File: config.mk
export PLATFORM = ihp-sg13g2
export DESIGN_NAME = serial_negate_ctrl
export DESIGN_NICKNAME = d
export VERILOG_FILES = /design/src/rtl/serial_negate_ctrl.sv
export SDC_FILE = /design/constraint.sdc
export NUM_CORES = 1
export LEC_CHECK = 0
export BUFFER_PORTS_ARGS = -buffer_cell sg13g2_buf_2
export CAP_MARGIN = 20
export CORE_UTILIZATION = 50
export DETAILED_ROUTE_END_ITERATION = 6
export GPL_TIMING_DRIVEN = 0
export PLACE_DENSITY_LB_ADDON = 0.05
export SLEW_MARGIN = 0
export SYNTH_ARGS = -nofsm -noshare
export SYNTH_HDL_FRONTEND = slang
export SYNTH_SLANG_ARGS = --single-unit
File: constraint.sdc
create_clock -name clk -period 0.8 [get_ports clk]
set_input_delay 0.24 -clock clk [delete_from_list [all_inputs] [get_ports clk]]
set_output_delay 0.24 -clock clk [all_outputs]
set_load 0.01 [all_outputs]
File: src/rtl/serial_negate_ctrl.sv
// Word-level sequencer for a shared bit-serial two's-complementer: accepts an operand,
// clears the complementer, streams the operand LSB first and reassembles the negated result.
module serial_negate_ctrl #(
  parameter int unsigned WIDTH   = 8,
  parameter int unsigned SER_LAT = 0
) (
  input  logic             clk,
  input  logic             r,
  input  logic             in_valid,
  output logic             in_ready,
  input  logic [WIDTH-1:0] in_data,
  output logic             out_valid,
  input  logic             out_ready,
  output logic [WIDTH-1:0] out_data,
  output logic             out_ovf,
  output logic             ser_i,
  output logic             ser_r,
  input  logic             ser_y
);

  localparam int unsigned CntW = $clog2(WIDTH + SER_LAT + 1);
  localparam logic [CntW-1:0] CntLast = CntW'(WIDTH + SER_LAT - 1);
  localparam logic [WIDTH-1:0] MinVal = {1'b1, {(WIDTH-1){1'b0}}};

  typedef enum logic [1:0] {StIdle, StClr, StShift, StDone} state_e;

  state_e           state_q, state_d;
  logic [CntW-1:0]  cnt_q, cnt_d;
  logic [WIDTH-1:0] opnd_q, opnd_d;
  logic [WIDTH-1:0] res_q, res_d;
  logic             ovf_q, ovf_d;
  logic             valid_q, valid_d;
  logic             sample;

  // With a registered complementer the first shift cycle still shows the cleared output.
  assign sample = (SER_LAT == 0) || (cnt_q != '0);

  always_comb begin
    state_d = state_q;
    cnt_d   = cnt_q;
    opnd_d  = opnd_q;
    res_d   = res_q;
    ovf_d   = ovf_q;
    valid_d = valid_q;
    unique case (state_q)
      StIdle: begin
        if (in_valid) begin
          opnd_d  = in_data;
          ovf_d   = (in_data == MinVal);
          state_d = StClr;
        end
      end
      StClr: begin
        cnt_d   = '0;
        state_d = StShift;
      end
      StShift: begin
        // Zeros shifted in at the top make the drain cycle drive ser_i=0.
        opnd_d = opnd_q >> 1;
        if (sample) begin
          res_d = {ser_y, res_q[WIDTH-1:1]};
        end
        if (cnt_q == CntLast) begin
          state_d = StDone;
          valid_d = 1'b1;
        end else begin
          cnt_d = cnt_q + 1'b1;
        end
      end
      StDone: begin
        if (out_ready) begin
          state_d = StIdle;
          valid_d = 1'b0;
        end
      end
      default: state_d = StIdle;
    endcase
  end

  always_ff @(posedge clk) begin
    if (r) begin
      state_q <= StIdle;
      cnt_q   <= '0;
      opnd_q  <= '0;
      res_q   <= '0;
      ovf_q   <= 1'b0;
      valid_q <= 1'b0;
    end else begin
      state_q <= state_d;
      cnt_q   <= cnt_d;
      opnd_q  <= opnd_d;
      res_q   <= res_d;
      ovf_q   <= ovf_d;
      valid_q <= valid_d;
    end
  end

  assign in_ready  = (state_q == StIdle);
  assign out_valid = valid_q;
  assign out_data  = res_q;
  assign out_ovf   = ovf_q;
  assign ser_i     = (state_q == StShift) & opnd_q[0];
  assign ser_r     = r | (state_q == StClr);

endmodule

# Word-level counts from Yosys, hierarchy flattened

Cells that the tools add are included.

Register bits after elaboration: 24
Bits of input ports: 13
Output and inout port bits: 13
Logic and storage cells: 38

Add/sub/neg operators: 1
Eq/ne operators: 9
Multiplexer cells: 11
Bitwise operators: 2
Reduce and logical (&&, ||, !) cells: 9

Operators by type and width:

| operator              | count |
|---|---|
| $pmux W8 S2           | 1 |
| $eq A8 B8 Y1 const B  | 1 |
| $mux W8               | 1 |
| $ne A2 B2 Y1 const B  | 4 |
| $pmux W2 S4           | 1 |
| $pmux W4 S2           | 1 |
| $mux W2               | 3 |
| $reduce_and A2 Y1     | 3 |
| $reduce_and A3 Y1     | 2 |
| $reduce_bool A2 Y1    | 3 |
| $add A4 B1 Y4 const B | 1 |
| $eq A2 B2 Y1 const B  | 2 |
| $eq A4 B3 Y1 const B  | 1 |
| $mux W4               | 1 |
| $eq A2 B1 Y1 const B  | 1 |
| $logic_not A2 Y1      | 1 |
| $mux W1               | 2 |
| $pmux W1 S2           | 1 |
| $and A1 B1 Y1         | 1 |
| $or A1 B1 Y1          | 1 |

# Depth between registers and ports, before layout

Gate-level depths: netlist (run 1).

Word-level depth: 3
Gate-level depth with buffers: 5
Mapped depth without buffers: 3

# Worst setup path before layout (run 1)

No wires, ideal clock.

Path kind: register to output
Start: reg state_q[1]
End: out ser_i
Arrival: 0.597 ns
Required time: 0.560 ns
Path slack: -0.037 ns
Stages on the path, launching flop included: 5
Buffers on the path: 2
Cells stage by stage: dfrbpq_1 -> buf_16 -> nor2b_2 -> buf_4 -> and2_1

Cells in the longest elaborated chain, start to end: 2

Ends and longest elaborated chain:

| item                   | RTL line | text |
|---|---|---|
| from (decl)            | 27       | `state_e state_q, state_d;` |
| from (signal assigned) | 82       | `state_q <= StIdle;` |
| from (signal assigned) | 89       | `state_q <= state_d;` |
| $eq A2 B2 Y1           | 102      | `assign ser_i = (state_q == StShift) & opnd_q[0];` |
| $and A1 B1 Y1          | 102      |  |
| to (decl)              | 16       | `output logic ser_i,` |

No other way between the ends.

# Worst setup path after layout (run 1)

Ends and elaborated chain as after synthesis.

==> results of run 1 <==
metrics by stage:
stage	utilization	instances	setup TNS [ns]	total power [mW]	hold slack [ns]
3_5_place_dp	0.6462	192	-10.77	2.037	0.2825
2_1_floorplan	-	159	0	1.948	0.2689
6_report	0.8079	222	-4.064	2.656	0.2032
3_3_place_gp	0.6314	183	-0.8966	2.017	0.2795
4_1_cts	0.7610	215	-3.547	2.583	0.1941
5_1_grt	0.8079	222	-5.512	2.756	0.1678
layout by cell type (no fill, tap or decap), types with 7 or more instances in the layout:
| cell type | n |
|---|---|
| dfrbpq_1 | 15 |
| nand2_1 | 17 |
| buf_1 | 21 |
| nor3_2 | 19 |
| tiehi | 24 |
| a21oi_1 | 14 |
| dfrbpq_2 | 9 |
| buf_2 | 32 |
| buf_8 | 12 |
| a21oi_2 | 7 |
| mux2_2 | 7 |
what timing repair did:
action / 4_1_cts / 5_1_grt
gates cloned: 0 / 0
pin swaps: 15 / 18
setup buffers: 17 / 15
resized for setup: 51 / 36
setup endpoints to repair: 27 / 34
cell families after synthesis:
family | Yosys count | share of synthesized area
buffers and inverters | 14 | 0.09415
other | 1 | 0.003037
AO/OA/AOI/OAI | 28 | 0.1139
flip-flops | 24 | 0.4920
multiplexers | 7 | 0.05847
AND/OR/NAND/NOR | 62 | 0.2384
power by group through the flow:
| stage | sequential (mW) | clock [mW] | combinational [mW] |
|---|---|---|---|
| global placement | 1.72 | 0 | 0.293 |
| detailed placement | 1.73 | 0 | 0.309 |
| CTS | 1.69 | 0.444 | 0.446 |
| floorplan | 1.72 | 0 | 0.225 |
| global route | 1.70 | 0.497 | 0.562 |
| finish | 1.70 | 0.431 | 0.525 |
worst max path at each step:
stage,endpoint,slack [ns],cells past startpoint
after floorplan,ser_i,0.005,4
after global placement,ser_i,-0.08,5
after detailed placement,ser_i,-0.58,7
after CTS,ser_i,-0.34,6
after global routing,ser_i,-0.39,5
final,ser_i,-0.31,5
state kept, by name, summed over array words and instances, names as in the netlist:
name	flops
cnt_q	4
state_q	2
out_valid	1
opnd_q	8
out_data	8
out_ovf	1
worst max-delay path: cells and delay by family, from the launching register on:
family	cells	cell delay, ns
buf+inv	3	0.25
flops	1	0.22
simple gates	2	0.20
layer usage:
layer,share of wire,global-route usage,vias up
Metal4,0.047,0,0
Metal3,0.37,0.09222,42
Metal5,0,0,-
Metal2,0.59,0.2020,571
Metal1,-,-,642
cell type report:
cell class	instances	area share
Buffer	7	0.03615
Clock buffer	8	0.01884
Inverter	4	0.01120
Multi-Input combinational cell	97	0.3259
Sequential cell	24	0.3345
Tie cell	24	0.04888
Timing Repair Buffer	58	0.2245
==> results.sh, run 1 <==
export IMPL_status="finished, violations left"
export IMPL_violations="negative setup slack"
export IMPL_multiInputGateArea_um2=1161
export IMPL_p_per_area_nw_per_um2=745.4
export IMPL_ys_warn_count=1
export IMPL_synth_seq_cells=24
export IMPL_drt_total_wl_mm=5.446
export IMPL_netlist_area_um2=2390
export IMPL_dieArea_um2=10840
export IMPL_wl_metal3_mm=1.995
export IMPL_via_per_inst=5.653
export IMPL_setup_violations=25
export IMPL_cp_slowest_cell="dfrbpq_2"
export IMPL_drv_fanout=0
export IMPL_syn_inst=136
export IMPL_die_w_um=104.1
export IMPL_initial_core_util=0.5418
export IMPL_track_usage=0.06989
export IMPL_drc=0
export IMPL_yosys_top_cells_count="24 x dfrbpq_1, 21 x a21oi_1, 19 x nor3_1, 17 x nand2_1, 7 x mux2_2"
export IMPL_rsz0062_at_grt="true"
export IMPL_grt_overflow_total=0
export IMPL_arrival_ns=0.87
export IMPL_diodes=0
export IMPL_min_path_type="in2reg"
export IMPL_rr_startpoint="state_q[1]"
export IMPL_clk_path_buf_depth=2
export IMPL_dp_hpwl_mm=3.327
export IMPL_fin_area_um2=3563
export IMPL_wl_metal4_um=257
export IMPL_vias=1255
export IMPL_pwr_share_clk=0.162
export IMPL_cts_root_buf="buf_2"
export IMPL_cp_required_ns=0.56
export IMPL_synth_top_area_frac=0.4920
export IMPL_hold_end="out_data[7]"
export IMPL_nWellTaps=0
export IMPL_cts_made_buffers=5
export IMPL_p_sw_uw=510.3
export IMPL_holdBufCountCts=0
export IMPL_io_buffers=24
export IMPL_cts_tree="built"
export IMPL_synth_area_leaders="dfrbpq_1 49%, a21oi_1 8.0%, nor3_1 7.2%"
export IMPL_r2r_cells=9
export IMPL_maxCapViolCount=0
export IMPL_fin_skew_ns=0.005932
export IMPL_startpoint_type="flip-flop"
export IMPL_grt_pass1_wl_mm=8.157
export IMPL_clk_latency_ns=0.21
export IMPL_hold_depth=3
export IMPL_worst_pin_slew_ns=0.2420
export IMPL_ys_seq_area_frac=0.4920
export IMPL_place_area_um2=2850
export IMPL_yosys_area_top_type="dfrbpq_1"
export IMPL_fin_ws_ns=-0.3114
export IMPL_htreeDepth=2
export IMPL_avgSynthCellArea_um2=17.57
export IMPL_final_max_slew_viol_count=0
export IMPL_synth_cell_types=29
export IMPL_cts_sinks=24
export IMPL_ant_nets=0
export IMPL_clk_pin_slew_ns=0.07
export IMPL_yosysMostFrequentCell="dfrbpq_1"
export IMPL_max_slew_margin=0.9035
export IMPL_drt_first_pass_iters=4
export IMPL_peakVddDrop_uv=8647
export IMPL_num_rows=17
export IMPL_max_freq_ghz=0.8998
export IMPL_cp_startpoint="state_q[1]"
export IMPL_io_pins=26
export IMPL_intPower_mw=2.146
export IMPL_gp_congestion=0.4555
export IMPL_end_kind="output pin"
export IMPL_hold_violations=0
export IMPL_reg2reg_to="opnd_q[6]"
export IMPL_drive_gt1_frac=0.4550
export IMPL_max_stage_delay_ns=0.22
export IMPL_antenna_found_initial=0
export IMPL_core_area_um2=4411
export IMPL_fin_nets=234
export IMPL_period_share=1.389
export IMPL_r2r_slack_ns=-0.22
export IMPL_grt_max_degree=9
export IMPL_drt_iter0_drc=137
export IMPL_grt_pass1_vias=1223
export IMPL_crit_path_cell_trace="buf_16 -> nor2b_2 -> buf_8 -> and2_1 -> buf_2"
export IMPL_min_period_ns=1.111
export IMPL_fill_cells=164
export IMPL_wire_per_inst_um=24.53
export IMPL_seq_area_um2=1192
export IMPL_metal2Wirelength_mm=3.193
export IMPL_critPathMaxFanout=3
export IMPL_swShare=0.1921
export IMPL_pre_cts_ws_ns=-0.5819
export IMPL_p_seq_frac=0.640
export IMPL_area_delta_synth_final_pct=49.13
export IMPL_ys_flop_type="dfrbpq_1"
export IMPL_leakage_nw=87.30
export IMPL_crit_type="reg2out"
export IMPL_hold_path_startpoint="ser_y"
export IMPL_comb_power_share=0.198
export IMPL_fp_dieH_um=104.1
(Power assumes the default switching activity.)
==> run 2, diff against run 1 <==
Settings changed: CORE_UTILIZATION 50 to 55.
Clock period 0.8 ns to 1.2 ns, I/O delays scaled along.
==> run 2 against run 1 <==
Net effect:
- the run still ends with negative setup slack unresolved
- first-iteration DRC count shrank 12%
- critical path depth is the same
- global-route usage shrank 0.059 points
- largest power group unchanged
- largest cell class unchanged
- sequential share of layout area grew 4.6 points
- combinational power shrank 52%
- die area shrank 6.1%
- critical path type unchanged
- critical endpoint unchanged
- clock skew is essentially flat
- final area shrank 13%
- routed wire length shrank 9.2%
- sequential power shrank 34%
==> results.sh, run 2 (synthesized netlist as in run 1, its figures left out) <==
export IMPL_grt_overflow_total=0
export IMPL_rsz0062_at_grt="true"
export IMPL_track_usage=0.06931
export IMPL_drt_total_wl_mm=4.947
export IMPL_violations="negative setup slack"
export IMPL_drc=0
export IMPL_grt_pass1_wl_mm=7.833
export IMPL_htreeDepth=2
export IMPL_grt_pass1_vias=1224
export IMPL_antenna_found_initial=0
export IMPL_leakage_nw=87.07
export IMPL_startpoint_type="flip-flop"
export IMPL_clk_latency_ns=0.20
export IMPL_setup_violations=2
export IMPL_hold_violations=0
export IMPL_min_period_ns=1.241
export IMPL_fin_ws_ns=-0.04144
export IMPL_gp_congestion=0.4879
export IMPL_core_area_um2=4195
export IMPL_cts_tree="built"
export IMPL_via_per_inst=5.595
export IMPL_cts_root_buf="buf_2"
export IMPL_clk_pin_slew_ns=0.06
export IMPL_period_share=1.035
export IMPL_fin_nets=230
export IMPL_peakVddDrop_uv=3413
export IMPL_area_delta_synth_final_pct=29.76
export IMPL_maxCapViolCount=0
export IMPL_cts_made_buffers=5
export IMPL_die_w_um=100.9
export IMPL_drt_first_pass_iters=5
export IMPL_metal2Wirelength_mm=2.918
export IMPL_max_slew_margin=0.9245
export IMPL_dieArea_um2=10180
export IMPL_min_path_type="reg2reg"
export IMPL_wl_metal3_mm=1.798
export IMPL_io_pins=26
export IMPL_final_max_slew_viol_count=0
export IMPL_drt_iter0_drc=120
export IMPL_diodes=0
export IMPL_crit_type="reg2out"
export IMPL_worst_path_buf_inv=3
export IMPL_status="finished, violations left"
export IMPL_p_per_area_nw_per_um2=524.3
export IMPL_grt_max_degree=9
export IMPL_cts_sinks=24
export IMPL_worst_pin_slew_ns=0.1892
export IMPL_place_area_um2=2840
export IMPL_max_stage_delay_ns=0.22
export IMPL_initial_core_util=0.5696
export IMPL_wl_metal4_um=230
export IMPL_arrival_ns=0.88
export IMPL_crit_path_cell_trace="buf_16 -> nor2b_2 -> buf_8 -> and2_1 -> buf_2"
export IMPL_cp_slowest_cell="dfrbpq_2"
export IMPL_num_rows=17
export IMPL_critPathMaxFanout=4
export IMPL_fin_hold_ws_ns=0.2995
export IMPL_fp_dieH_um=100.9
export IMPL_drive_gt1_frac=0.2605
export IMPL_dp_hpwl_mm=3.585
export IMPL_io_buffers=24
export IMPL_ant_nets=0
export IMPL_critPathTopFamily="buffers and inverters"
export IMPL_fin_area_um2=3101
export IMPL_clk_path_buf_depth=2
export IMPL_final_util=0.7392
export IMPL_fin_skew_ns=0.005676
export IMPL_layout_common_cells="31 x buf_2, 27 x buf_1, 24 x tiehi"
export IMPL_cp_required_ns=0.84
export IMPL_wire_per_inst_um=23.01
export IMPL_nWellTaps=0
export IMPL_end_kind="output pin"
export IMPL_drv_fanout=0
export IMPL_vias=1203
export IMPL_holdBufCountCts=0
export IMPL_layout_commonest_cell="buf_2"
export IMPL_max_freq_ghz=0.8055
==> run 2: changes by cell type in the layout (fill, tap and decap cells not counted), sizes merged <==
cell	delta
buf	-7
==> run 2: layer usage <==
layer	part of all wire	GRT usage
Metal3	0.36	0.09575
Metal2	0.59	0.1928
Metal4	0.046	0.002836
Metal5	0	0
==> run 2: area by class of cell <==
class / count / area (um^2)
plain buffers: 6 / 83.46
clock buffers: 5 / 45.36
fillers: 197 / 1094
inverters: 4 / 34.47
multi-input cells: 97 / 990.7
flip-flops and latches: 24 / 1179
tie cells: 24 / 174.2
repair buffers: 55 / 593.3
==> run 2: worst paths after layout <==
| kind | startpoint | end | slack (ns) | depth (start not counted) |
|---|---|---|---|---|
| setup / recovery | state_q[1] | ser_i | -0.04 | 5 |
| hold / removal | opnd_q[0] | opnd_q[0] | 0.30 | 2 |
| setup reg to reg | state_q[1] | out_valid | 0.01 | 11 |
| hold reg to reg | opnd_q[0] | opnd_q[0] | 0.30 | 2 |
==> run 2: metrics by stage <==
stage / setup WS, ns / power (mW) / instances / setup TNS (ns)
after floorplan: 0.2430 / 1.295 / 159 / 0
after CTS: -0.05053 / 1.624 / 211 / -0.07718
after global placement: 0.1283 / 1.341 / 183 / 0
after detailed placement: -0.3773 / 1.357 / 192 / -2.891
after global routing: -0.1105 / 1.683 / 215 / -0.2161
final: -0.04144 / 1.626 / 215 / -0.04244
==> run 2: power breakdown <==
| group | switching [mW] | internal (mW) |
|---|---|---|
| logic | 0.117 | 0.134 |
| clock network | 0.158 | 0.0834 |
| registers | 0.0156 | 1.12 |
| total | 0.290 | 1.34 |
==> run 2: worst min-delay path: stages (launching register included) <==
cell and delay, ns:
dfrbpq_1 0.19, a21oi_1 0.04, nor3_1 0.04
==> run 2: timing repair <==
action                                 4_1_cts  5_1_grt
resized for setup                           21        5
endpoints found under the hold margin        0        0
setup buffers                               17        9
pin swaps                                    1        3
setup endpoints to repair                   22        5
==> run 3, diff against run 2 <==
Settings changed: SKIP_LAST_GASP set to 1.
==> run 3 against run 2 <==
Net effect:
- the run still ends with negative setup slack unresolved
- cell count increased by 0.93%
- worst setup slack better by 0.029 ns
- routed wire length rose by 0.30%
- via count up 1.7%
- hold slack is essentially flat
- global-route usage is essentially flat
- critical path type unchanged
- largest power group unchanged
- highest routed layer is now Metal5
==> results.sh, run 3 (synthesized netlist as in run 1, its figures left out) <==
export IMPL_status="finished, violations left"
export IMPL_violations="negative setup slack"
export IMPL_grt_max_degree=9
export IMPL_rr_startpoint="state_q[0]"
export IMPL_io_pins=26
export IMPL_fin_hold_ws_ns=0.2991
export IMPL_pwr_share_clk=0.148
export IMPL_nWellTaps=0
export IMPL_diodes=0
export IMPL_cp_startpoint="state_q[1]"
export IMPL_area_delta_synth_final_pct=30.14
export IMPL_drt_first_pass_iters=4
export IMPL_dp_hpwl_mm=3.585
export IMPL_core_area_um2=4195
export IMPL_use_metal2=0.1928
export IMPL_initial_core_util=0.5696
export IMPL_antenna_found_initial=0
export IMPL_num_rows=17
export IMPL_max_stage_delay_ns=0.22
export IMPL_clk_pin_slew_ns=0.06
export IMPL_rsz0062_at_grt="true"
export IMPL_peakVddDrop_uv=3929
export IMPL_fin_skew_ns=0.002403
export IMPL_fin_nets=232
export IMPL_final_max_slew_viol_count=0
export IMPL_gp_congestion=0.4879
export IMPL_maxCapViolCount=0
export IMPL_arrival_ns=0.85
export IMPL_hold_path_startpoint="opnd_q[0]"
export IMPL_period_share=1.010
export IMPL_min_path_type="reg2reg"
export IMPL_fp_dieH_um=100.9
export IMPL_via_per_inst=5.636
export IMPL_fill_cells=195
export IMPL_drive_gt1_frac=0.2396
export IMPL_fin_ws_ns=-0.01243
export IMPL_p_seq_frac=0.699
export IMPL_leakage_nw=86.74
export IMPL_hold_end="opnd_q[0]"
export IMPL_dieArea_um2=10180
export IMPL_max_freq_ghz=0.8248
export IMPL_use_metal4=0.002836
export IMPL_drt_total_wl_mm=4.962
export IMPL_worst_pin_slew_ns=0.1856
export IMPL_swShare=0.1776
export IMPL_layout_commonest_cell="buf_1"
export IMPL_fin_area_um2=3110
export IMPL_vias=1223
export IMPL_grt_overflow_total=0
export IMPL_grt_pass1_wl_mm=7.833
export IMPL_r2r_slack_ns=0.07
export IMPL_die_w_um=100.9
export IMPL_hold_violations=0
export IMPL_cts_sinks=24
export IMPL_startpoint_type="flip-flop"
export IMPL_track_usage=0.06921
export IMPL_max_slew_margin=0.9260
export IMPL_htreeDepth=2
export IMPL_intPower_mw=1.335
export IMPL_busiest_layer="Metal2"
export IMPL_cp_slowest_cell="dfrbpq_2"
export IMPL_wire_per_inst_um=22.87
export IMPL_cts_tree="built"
export IMPL_layout_common_cells="31 x buf_1, 30 x buf_2, 24 x tiehi"
export IMPL_critPathMostFrequentCell="buf_1"
export IMPL_drv_fanout=0
export IMPL_r2r_cells=11
export IMPL_drt_iter0_drc=147
export IMPL_setup_violations=2
export IMPL_drc=0
export IMPL_use_metal3=0.09540
export IMPL_place_area_um2=2840
export IMPL_cts_root_buf="buf_2"
export IMPL_reg2reg_to="out_valid"
export IMPL_clk_path_buf_depth=2
export IMPL_ant_nets=0
export IMPL_comb_power_share=0.153
export IMPL_cp_required_ns=0.84
export IMPL_crit_type="reg2out"
export IMPL_grt_pass1_vias=1225
export IMPL_critPathMaxFanout=6
export IMPL_p_sw_uw=288.4
export IMPL_io_buffers=24
export IMPL_end_kind="output pin"
export IMPL_crit_path_cell_trace="buf_1 -> buf_1 -> nor2_2 -> buf_2"
export IMPL_hold_depth=2
export IMPL_min_period_ns=1.212
export IMPL_p_per_area_nw_per_um2=522.2
export IMPL_cts_made_buffers=5
export IMPL_clk_latency_ns=0.20
## run 3: cell types whose count changed in the layout (fill, tap and decap cells not counted), sizes merged
cell | previous run | this run
buf | 66 | 68
## run 3: critical path: cells and delay by family, from the launching register on
kind / cells / cell delay [ns]
and+or+nand+nor: 1 / 0.14
buffers and inverters: 3 / 0.29
DFF: 1 / 0.22
## run 3: per-layer routing
layer | wire length (um) | up-vias
Metal5 | 7 | -
Metal4 | 270 | 2
Metal2 | 2856 | 530
Metal1 | - | 633
Metal3 | 1827 | 58
## run 3: power groups by stage
| stage | clock, mW | sequential [mW] | combinational, mW |
|---|---|---|---|
| global placement | 0 | 1.15 | 0.192 |
| finish | 0.240 | 1.13 | 0.249 |
| global route | 0.279 | 1.13 | 0.270 |
| detailed placement | 0 | 1.15 | 0.206 |
| CTS | 0.251 | 1.13 | 0.240 |
| floorplan | 0 | 1.15 | 0.148 |
## run 3: timing repair
action	4_1_cts	5_1_grt
endpoints found under the setup margin	22	5
gates resized for setup	20	4
pin swaps	1	1
setup buffers	17	11
hold buffers	0	0
## run 3: stage by stage
| step | setup slack, ns | TNS [ns] | utilization | power, mW | instances |
|---|---|---|---|---|---|
| after floorplan | 0.2430 | 0 | - | 1.295 | 159 |
| after global placement | 0.1283 | 0 | 0.6613 | 1.341 | 183 |
| after detailed placement | -0.3773 | -2.891 | 0.6769 | 1.357 | 192 |
| after CTS | -0.05053 | -0.09147 | 0.7323 | 1.623 | 211 |
| after global routing | -0.07923 | -0.2449 | 0.7413 | 1.682 | 217 |
| final | -0.01243 | -0.02021 | 0.7413 | 1.624 | 217 |
## run 3: worst max path at each step
stage | endpoint | slack (ns) | cells after the start
after global routing | in_ready | -0.08 | 4
after global placement | ser_r | 0.13 | 3
after CTS | ser_i | -0.05 | 5
after floorplan | ser_i | 0.24 | 4
after detailed placement | ser_i | -0.38 | 7
final | in_ready | -0.01 | 4
## run 3: area by class of cell
cell class,count,area (um^2),share of cell area
clock buffers,5,45.36,0.01459
plain buffers,6,105.2,0.03384
repair buffers,57,589.7,0.1896
flip-flops and latches,24,1179,0.3792
inverters,4,34.47,0.01109
tie cells,24,174.2,0.05601
multi-input cells,97,981.6,0.3156
